$ cat src/rtl/wr_phase_counter.sv
// Tracks each write transaction through AW/W/B phases and counts prescaled ticks spent per phase.
// State updates one cycle after an event; tick/free/full are combinational. No backpressure: events are never stalled.
module wr_phase_counter #(
    parameter int MaxWrTxns    = 4,
    parameter int CntWidth     = 8,
    parameter int PrescalerDiv = 1,
    localparam int IdxWidth    = (MaxWrTxns > 1) ? $clog2(MaxWrTxns) : 1
) (
    input  logic                          clk_i,
    input  logic                          rst_ni,
    input  logic                          flush_i,
    input  logic                          alloc_i,
    input  logic [IdxWidth-1:0]           alloc_idx_i,
    input  logic                          aw_hs_i,
    input  logic [IdxWidth-1:0]           aw_idx_i,
    input  logic                          w_first_i,
    input  logic                          w_last_i,
    input  logic [IdxWidth-1:0]           w_idx_i,
    input  logic                          b_hs_i,
    input  logic [IdxWidth-1:0]           b_idx_i,
    output logic                          tick_o,
    output logic [MaxWrTxns*3-1:0]        phase_o,
    output logic [MaxWrTxns*CntWidth-1:0] aw_cnt_o,
    output logic [MaxWrTxns*CntWidth-1:0] wwait_cnt_o,
    output logic [MaxWrTxns*CntWidth-1:0] wburst_cnt_o,
    output logic [MaxWrTxns*CntWidth-1:0] bwait_cnt_o,
    output logic [MaxWrTxns-1:0]          sat_o,
    output logic [IdxWidth-1:0]           free_idx_o,
    output logic                          full_o,
    output logic                          proto_err_o
);

    localparam logic [2:0] PH_IDLE    = 3'd0;
    localparam logic [2:0] PH_AW_PEND = 3'd1;
    localparam logic [2:0] PH_W_WAIT  = 3'd2;
    localparam logic [2:0] PH_W_BURST = 3'd3;
    localparam logic [2:0] PH_B_WAIT  = 3'd4;

    logic [2:0]          phase_q [MaxWrTxns];
    logic [2:0]          phase_d [MaxWrTxns];
    logic [CntWidth-1:0] aw_cnt_q [MaxWrTxns];
    logic [CntWidth-1:0] wwait_cnt_q [MaxWrTxns];
    logic [CntWidth-1:0] wburst_cnt_q [MaxWrTxns];
    logic [CntWidth-1:0] bwait_cnt_q [MaxWrTxns];
    logic [MaxWrTxns-1:0] sat_q;
    logic [MaxWrTxns-1:0] alloc_hit, aw_hit, w_hit, b_hit, alloc_ok, viol;
    logic                 proto_err_q;

    generate
        if (PrescalerDiv > 1) begin : g_presc
            localparam int PsWidth = $clog2(PrescalerDiv);
            logic [PsWidth-1:0] ps_q;
            always_ff @(posedge clk_i) begin
                if (!rst_ni) begin
                    ps_q <= '0;
                end else if (ps_q == PsWidth'(PrescalerDiv - 1)) begin
                    ps_q <= '0;
                end else begin
                    ps_q <= ps_q + PsWidth'(1);
                end
            end
            assign tick_o = (ps_q == PsWidth'(PrescalerDiv - 1));
        end else begin : g_no_presc
            assign tick_o = 1'b1;
        end
    endgenerate

    always_ff @(posedge clk_i) begin
        if (!rst_ni || flush_i) begin
            for (int i = 0; i < MaxWrTxns; i++) phase_q[i] <= PH_IDLE;
        end else begin
            phase_q <= phase_d;
        end
    end

    // Every event is judged against the registered phase of the entry it names;
    // the only same-entry combination that chains is alloc + AW handshake.
    always_comb begin
        for (int i = 0; i < MaxWrTxns; i++) begin
            alloc_hit[i] = alloc_i && (alloc_idx_i == IdxWidth'(i));
            aw_hit[i]    = aw_hs_i && (aw_idx_i == IdxWidth'(i));
            w_hit[i]     = (w_first_i || w_last_i) && (w_idx_i == IdxWidth'(i));
            b_hit[i]     = b_hs_i && (b_idx_i == IdxWidth'(i));
            phase_d[i]   = phase_q[i];
            alloc_ok[i]  = 1'b0;
            viol[i]      = (alloc_hit[i] && phase_q[i] != PH_IDLE)
                         || (aw_hit[i] && !(phase_q[i] == PH_AW_PEND
                                            || (phase_q[i] == PH_IDLE && alloc_hit[i])))
                         || (w_hit[i] && (w_first_i ? phase_q[i] != PH_W_WAIT
                                                    : phase_q[i] != PH_W_BURST))
                         || (b_hit[i] && phase_q[i] != PH_B_WAIT);
            case (phase_q[i])
                PH_IDLE: begin
                    if (alloc_hit[i]) begin
                        alloc_ok[i] = 1'b1;
                        phase_d[i]  = aw_hit[i] ? PH_W_WAIT : PH_AW_PEND;
                    end
                end
                PH_AW_PEND: if (aw_hit[i]) phase_d[i] = PH_W_WAIT;
                PH_W_WAIT: begin
                    if (w_hit[i] && w_first_i) phase_d[i] = w_last_i ? PH_B_WAIT : PH_W_BURST;
                end
                PH_W_BURST: begin
                    if (w_hit[i] && w_last_i && !w_first_i) phase_d[i] = PH_B_WAIT;
                end
                PH_B_WAIT: if (b_hit[i]) phase_d[i] = PH_IDLE;
                default: phase_d[i] = PH_IDLE;
            endcase
        end
    end

    // Counters follow the registered phase, so the phase being left still gets this cycle's tick.
    always_ff @(posedge clk_i) begin
        if (!rst_ni || flush_i) begin
            for (int i = 0; i < MaxWrTxns; i++) begin
                aw_cnt_q[i]     <= '0;
                wwait_cnt_q[i]  <= '0;
                wburst_cnt_q[i] <= '0;
                bwait_cnt_q[i]  <= '0;
            end
            sat_q <= '0;
        end else begin
            for (int i = 0; i < MaxWrTxns; i++) begin
                if (alloc_ok[i]) begin
                    aw_cnt_q[i]     <= '0;
                    wwait_cnt_q[i]  <= '0;
                    wburst_cnt_q[i] <= '0;
                    bwait_cnt_q[i]  <= '0;
                    sat_q[i]        <= 1'b0;
                end else if (tick_o) begin
                    case (phase_q[i])
                        PH_AW_PEND: begin
                            if (&aw_cnt_q[i]) sat_q[i] <= 1'b1;
                            else aw_cnt_q[i] <= aw_cnt_q[i] + CntWidth'(1);
                        end
                        PH_W_WAIT: begin
                            if (&wwait_cnt_q[i]) sat_q[i] <= 1'b1;
                            else wwait_cnt_q[i] <= wwait_cnt_q[i] + CntWidth'(1);
                        end
                        PH_W_BURST: begin
                            if (&wburst_cnt_q[i]) sat_q[i] <= 1'b1;
                            else wburst_cnt_q[i] <= wburst_cnt_q[i] + CntWidth'(1);
                        end
                        PH_B_WAIT: begin
                            if (&bwait_cnt_q[i]) sat_q[i] <= 1'b1;
                            else bwait_cnt_q[i] <= bwait_cnt_q[i] + CntWidth'(1);
                        end
                        default: ;
                    endcase
                end
            end
        end
    end

    always_ff @(posedge clk_i) begin
        if (!rst_ni) begin
            proto_err_q <= 1'b0;
        end else if (!flush_i && (|viol)) begin
            proto_err_q <= 1'b1;
        end
    end

    always_comb begin
        phase_o      = '0;
        aw_cnt_o     = '0;
        wwait_cnt_o  = '0;
        wburst_cnt_o = '0;
        bwait_cnt_o  = '0;
        free_idx_o   = '0;
        full_o       = 1'b1;
        for (int i = 0; i < MaxWrTxns; i++) begin
            phase_o[i*3 +: 3]                  = phase_q[i];
            aw_cnt_o[i*CntWidth +: CntWidth]     = aw_cnt_q[i];
            wwait_cnt_o[i*CntWidth +: CntWidth]  = wwait_cnt_q[i];
            wburst_cnt_o[i*CntWidth +: CntWidth] = wburst_cnt_q[i];
            bwait_cnt_o[i*CntWidth +: CntWidth]  = bwait_cnt_q[i];
        end
        for (int i = MaxWrTxns - 1; i >= 0; i--) begin
            if (phase_q[i] == PH_IDLE) begin
                free_idx_o = IdxWidth'(i);
                full_o     = 1'b0;
            end
        end
    end

    assign sat_o       = sat_q;
    assign proto_err_o = proto_err_q;

endmodule
$ cat config.mk
export PLATFORM = asap7
export DESIGN_NAME = wr_phase_counter
export DESIGN_NICKNAME = d
export VERILOG_FILES = /design/src/rtl/wr_phase_counter.sv
export SDC_FILE = /design/constraint.sdc
export NUM_CORES = 1
export LEC_CHECK = 0
export BUFFER_PORTS_ARGS = -buffer_cell BUFx2_ASAP7_75t_R
export CORE_MARGIN = 1.5
export CORE_UTILIZATION = 52
export CORNER = TC
export CTS_BUF_LIST = BUFx16f_ASAP7_75t_R
export CTS_CLUSTER_DIAMETER = 25
export CTS_CLUSTER_SIZE = 14
export DETAILED_ROUTE_END_ITERATION = 8
export PLACE_DENSITY = 0.79
export SLEW_MARGIN = 30
export SYNTH_ARGS = -nofsm -noshare
export SYNTH_HDL_FRONTEND = slang
export SYNTH_SLANG_ARGS = --single-unit
$ cat constraint.sdc
# times in ps, capacitances in fF
create_clock -name clk_i -period 258 [get_ports clk_i]
set_input_delay 77.4 -clock clk_i [delete_from_list [all_inputs] [get_ports clk_i]]
set_output_delay 77.4 -clock clk_i [all_outputs]
set_load 2 [all_outputs]
# Word level (Yosys, flattened, before mapping)
# Memory sizes are Yosys's and may differ from the RTL's.
# Index checks and enable logic that the tools add are counted.
# Widths: inputs -> output; s select.
[classes]
n_div = 0
reduce_logical = 119
add_sub_neg = 16
n_mul = 0
n_bitwise = 32
n_lt_le_gt_ge = 0
shifts = 0
n_mux = 195
n_eq_ne = 76
[ops]
columns = ["operator", "n"]
rows = [
  ["$mux 8", 32],
  ["$add 8x1->8 const B", 16],
  ["$reduce_and 8->1", 16],
  ["$mux 1", 126],
  ["$ne 2x2->1 const B", 32],
  ["$mux 3", 21],
  ["$pmux 3 s5", 4],
  ["$logic_and 1x1->1", 49],
  ["$reduce_and 5->1", 8],
  ["$or 1x1->1", 32],
  ["$eq 3x2->1 const B", 8],
  ["$ne 3x2->1 const B", 8],
  ["$logic_or 1x1->1", 18],
  ["$eq 2x2->1 const B", 8],
  ["$mux 2", 8],
  ["$pmux 1 s4", 4],
  ["$reduce_bool 4->1", 4],
  ["$eq 3x1->1 const B", 4],
  ["$eq 3x3->1 const B", 4],
  ["$logic_not 3->1", 4],
  ["$ne 3x3->1 const B", 4],
  ["$reduce_bool 3->1", 4],
  ["$eq 2x1->1 const B", 4],
  ["$logic_not 2->1", 4],
  ["4 further kinds", 16],
]
[word_totals]
word_cells = 451
mem_bits_ro = 0
mem_count = 4
register_bits = 17
in_bits = 16
latchBits = 0
ram_bits = 128
out_inout_bits = 149
[memory_table]
columns = ["memory", "words", "word_bits", "read_ports", "rd_ports_with_merged_regs", "write_ports", "line_no", "rtl"]
rows = [
  ["aw_cnt_q", 4, 8, 4, 0, 4, "41", "logic [CntWidth-1:0] aw_cnt_q [MaxWrTxns];"],
  ["bwait_cnt_q", 4, 8, 4, 0, 4, "44", "logic [CntWidth-1:0] bwait_cnt_q [MaxWrTxns];"],
  ["wburst_cnt_q", 4, 8, 4, 0, 4, "43", "logic [CntWidth-1:0] wburst_cnt_q [MaxWrTxns];"],
  ["wwait_cnt_q", 4, 8, 4, 0, 4, "42", "logic [CntWidth-1:0] wwait_cnt_q [MaxWrTxns];"],
]

# Logic depth before layout (Yosys ltp)
[logic_depth]
word_depth = 11
depth_mapped = 7
depth_no_buf = 5

# Least setup slack after synthesis
# OpenSTA, ideal clock, no wires.
[synth_timing]
path_type = "reg2reg"
start = "memory wwait_cnt_q[2][2]"
end = "memory wwait_cnt_q[2][5]"
t_arrival_ps = 267.3
path_stages_with_launch = 6
required_ps = 239.1
path_slack_ps = -28.2
period_less_slack_ps = 286.2
setup_time_ps = 18.9
cell_sequence = "DFFHQNx1 OR4x1 OR5x1 AOI211x1 AO21x1 AO22x2"
[synth_rtl]
columns = ["item", "line_no"]
rows = [
  ["start: declaration", "42"],
]

# Worst setup path in the final report
[layout_timing]
start = "register phase_q (netlist bit phase_o[3])"
end = "output port free_idx_o[0]"
[layout_between]
elab_chain_cells = 3
[layout_lines]
columns = ["item", "line_no", "rtl"]
rows = [
  ["start: declaration", "39", "logic [2:0] phase_q [MaxWrTxns];"],
  ["start signal: assignment", "72", "phase_q <= phase_d;"],
  ["$logic_not 3->1", "179", "if (phase_q[i] == PH_IDLE) begin"],
  ["$mux 2 (2 in series)", "179", ""],
  ["end: declaration", "28", "output logic [IdxWidth-1:0] free_idx_o,"],
]
# No other way between the ends.

==> results_dict.tcl <==
set metrics [dict create \
    worst_slack_ps -48.9 \
    worstSetupStartpointType "flip-flop" \
    holdPathEnd "sat_o[3]" \
    nets 1428 \
    min_period_ps 307 \
    gp_congestion 0.572 \
    drt-total-wl_um 2980 \
    die-area_um2 329 \
    vias 10900 \
    worstSetupEndpointType "output pin" \
    criticalPathCategory "reg -> out" \
    worstPathMaxFanout 5 \
    synth_warnings 1 \
    clk_latency_ps 65 \
    antenna_left 0 \
    reg2reg_to "bwait_cnt_q[2][6]" \
    power_per_cell_area_nw_per_um2 10700 \
    cts_hold_buf 0 \
    grt-busiest-layer "M2" \
    root_buffer "BUFx16f" \
    setup_tns_ps -377 \
    m2_usage 0.227 \
    pwr-share-clk 0.494 \
    overflow 0 \
    cts_tree "built" \
    violations "setup timing" \
    comb_power_share 0.125 \
    cts.clk_slew.worst_paths_ps 12 \
    ys_async_sr_fraction 0 \
    h-tree-depth 4 \
    synth_simple_gate_area_share 0.283 \
    post_dp_cell_area_um2 148 \
    tightest_slew_ps 74.2 \
    synthCells 1015 \
    clock-sinks 145 \
    hold_depth 1 \
    drive_above_1_share 0.449 \
    synth_ff_type "DFFHQNx1" \
    finClkSkew_ps 11.3 \
    synth_area_um2 119 \
    r2r_start "phase_o[6]" \
    hold_viol_final 0 \
    gr-usage-m4 0.0391 \
    power.switching_mw 0.433 \
    placementRows 55 \
    required_ps 181 \
    port_buffers 163 \
    fp.dieW_um 18.1 \
    p_sw_frac 0.240 \
    power.leakage_nw 205 \
    grtUsagem3 0.212 \
    maxSlewViolCount 0 \
    coreArea_um2 225 \
    synth_comb_area_leader "simple AND/OR/NAND/NOR gates" \
    status "complete, but fails checks" \
    dp_worst_setup_slack_ps -28.5 \
    vias_per_cell 7.09 \
    design_area_um2 169 \
    fmax_ghz 3.26 \
    drt_iter0_drc 228 \
    ys_ff_latch 145 \
    grt_pass1_wl_um 4570 \
    clock_path_buffers 2 \
    internal_power_mw 1.37 \
    hp-start "sat_o[3]" \
    remaining_drc_errors 0 \
    grt_usage 0.105 \
    slew_headroom 0.768 \
    r2r_cells 8 \
    maxCapViolations 0 \
    area_delta_synth_final_pct 41.8 \
    die_h_um 18.1 \
    fill_cells 1086 \
    synth-xor-area-share 0.00672 \
    synth_compound_area_frac 0.266 \
    dr.pass1.iters 5 \
    setup_viol 40 \
    hpwl_um 2200 \
    grt_pass1_vias 9946 \
    r2r_setup_slack_ps -14 \
    fin_crit_sh 1.19 \
    grt_max_degree 18 \
    initial_core_util 0.531 \
    hold_path.class "reg -> reg" \
    ir_drop_uv 7530 \
    boundaryPins 165 \
    seq_area_frac_synth 0.355 \
    syn_nets 1031 \
    wl_per_cell_um 1.94 \
    numCtsBuffers 17 \
    antenna_cells_inserted 0 \
    p_seq_frac 0.381 \
    rsz0062_at_grt "yes" \
    avgSynthCellArea_um2 0.117 \
    synth.distinct_cells 40 \
    cp.arrival_ps 230 \
    synthAdderAreaFrac 0 \
]
==> repair_timing <==
| action | 4_1_cts | 5_1_grt |
|---|---|---|
| resized for setup | 107 | 92 |
| setup buffers | 37 | 49 |
| pin swaps | 24 | 57 |
| endpoints found under the setup margin | 70 | 132 |
| cloned | 1 | 2 |
==> area by class of cell <==
class | instances | area (um2) | area share
multi-input combinational | 659 | 69.2 | 0.409
sequential | 145 | 42.3 | 0.250
timing repair buffer | 412 | 38.1 | 0.225
inverter | 176 | 8.70 | 0.0515
clock buffer | 21 | 6.74 | 0.0398
tap | 110 | 3.21 | 0.0190
clock inverter | 11 | 0.831 | 0.00492
tie | 1 | 0.0437 | 0.000259
==> kinds of logic (layout without fill, tap and decap cells) <==
| logic type | Yosys count | in the layout |
|---|---|---|
| xor gates and xnor gates | 5 | 5 |
| and+or+nand+nor | 358 | 361 |
| buffers and inverters | 213 | 620 |
| AOI/OAI and AO/OA | 293 | 293 |
| other | 1 | 1 |
| DFF | 145 | 145 |
==> critical path, stage by stage (launching register included) <==
cell and delay (ps):
DFFHQNx1 62, BUFx6f 30, NAND3x2 20, OA21x2 26, NOR2x1 10, BUFx3 21
==> metal layers <==
metal	vias up	wire, um
M7	-	0
M6	0	0
M5	2	120
M4	114	334
M3	666	1460
M2	5728	1070
M1	4371	-
==> layout by cell type, fill, tap and decap left out, drive strengths merged, types with 9 or more instances in the layout <==
master / netlist / final
AND3: 79 / 80
AND2: 40 / 42
OR4: 40 / 40
OA21: 27 / 27
AO32: 39 / 39
AO21: 127 / 127
AOI21: 13 / 13
OA211: 21 / 21
AO221: 12 / 12
INV: 176 / 187
OAI21: 28 / 28
DFFHQN: 145 / 145
OR3: 45 / 45
AOI211: 11 / 11
AND4: 15 / 15
NOR2: 47 / 47
OR5: 9 / 9
BUF: 37 / 433
NOR3: 9 / 9
OR2: 26 / 26
NAND2: 36 / 36
==> cell usage after synthesis, types with 4 or more instances <==
cell type  number  area share
DFFHQNx1      145        0.35
AO22x1          4      0.0044
AOI211x1       11       0.016
AO32x1         39       0.038
BUFx3           7      0.0051
AO221x1        11       0.013
OAI21x1        28       0.027
OR5x1           9      0.0088
OA21x2         27       0.023
AO21x1        127       0.093
AND4x1         15       0.013
AND2x2         40       0.029
BUFx2          28       0.017
NAND2x1        36       0.026
OR3x1          45       0.033
OR2x2          26       0.019
INVx1         173       0.063
NOR2x1         47       0.034
AND3x1         76       0.056
OR4x1          40       0.034
AOI21x1        13       0.013
AND5x1          4      0.0039
OA211x2        21       0.021
NOR3x1          9       0.012
NAND3x1         8       0.011
==> metrics by stage <==
step | utilization | hold WS [ps] | std cells | power (mW)
2_1_floorplan | - | 50.6 | 1015 | 0.837
3_3_place_gp | 0.660 | 51.9 | 1422 | 0.895
3_5_place_dp | 0.660 | 53.7 | 1422 | 0.897
4_1_cts | 0.722 | 54.7 | 1488 | 1.79
5_1_grt | 0.753 | 57.7 | 1535 | 1.84
6_report | 0.753 | 55.2 | 1535 | 1.80
==> flip-flops by register name, indices dropped and copies added, names as in the netlist <==
name,cells
aw_cnt_q,32
bwait_cnt_q,32
phase_o,12
proto_err_o,1
sat_o,4
wburst_cnt_q,32
wwait_cnt_q,32
==> power groups by stage <==
stage | registers (mW) | clock network, mW | logic [mW]
after floorplan | 0.709 | 0 | 0.128
after global placement | 0.706 | 0 | 0.189
after detailed placement | 0.706 | 0 | 0.191
after CTS | 0.689 | 0.896 | 0.208
after global routing | 0.688 | 0.919 | 0.234
final | 0.688 | 0.892 | 0.225
==> worst max path at each step <==
stage / cells past startpoint / endpoint / start / slack, ps
floorplan: 5 / wwait_cnt_q[2][5] / wwait_cnt_q[2][0] / -22
global placement: 8 / bwait_cnt_q[2][5] / flush_i / -26
detailed placement: 8 / bwait_cnt_q[1][5] / flush_i / -29
CTS: 4 / full_o / phase_o[11] / -51
global route: 5 / full_o / phase_o[10] / -58
finish: 5 / free_idx_o[0] / phase_o[3] / -49
Note: power is estimated with default switching activity, not from simulation.
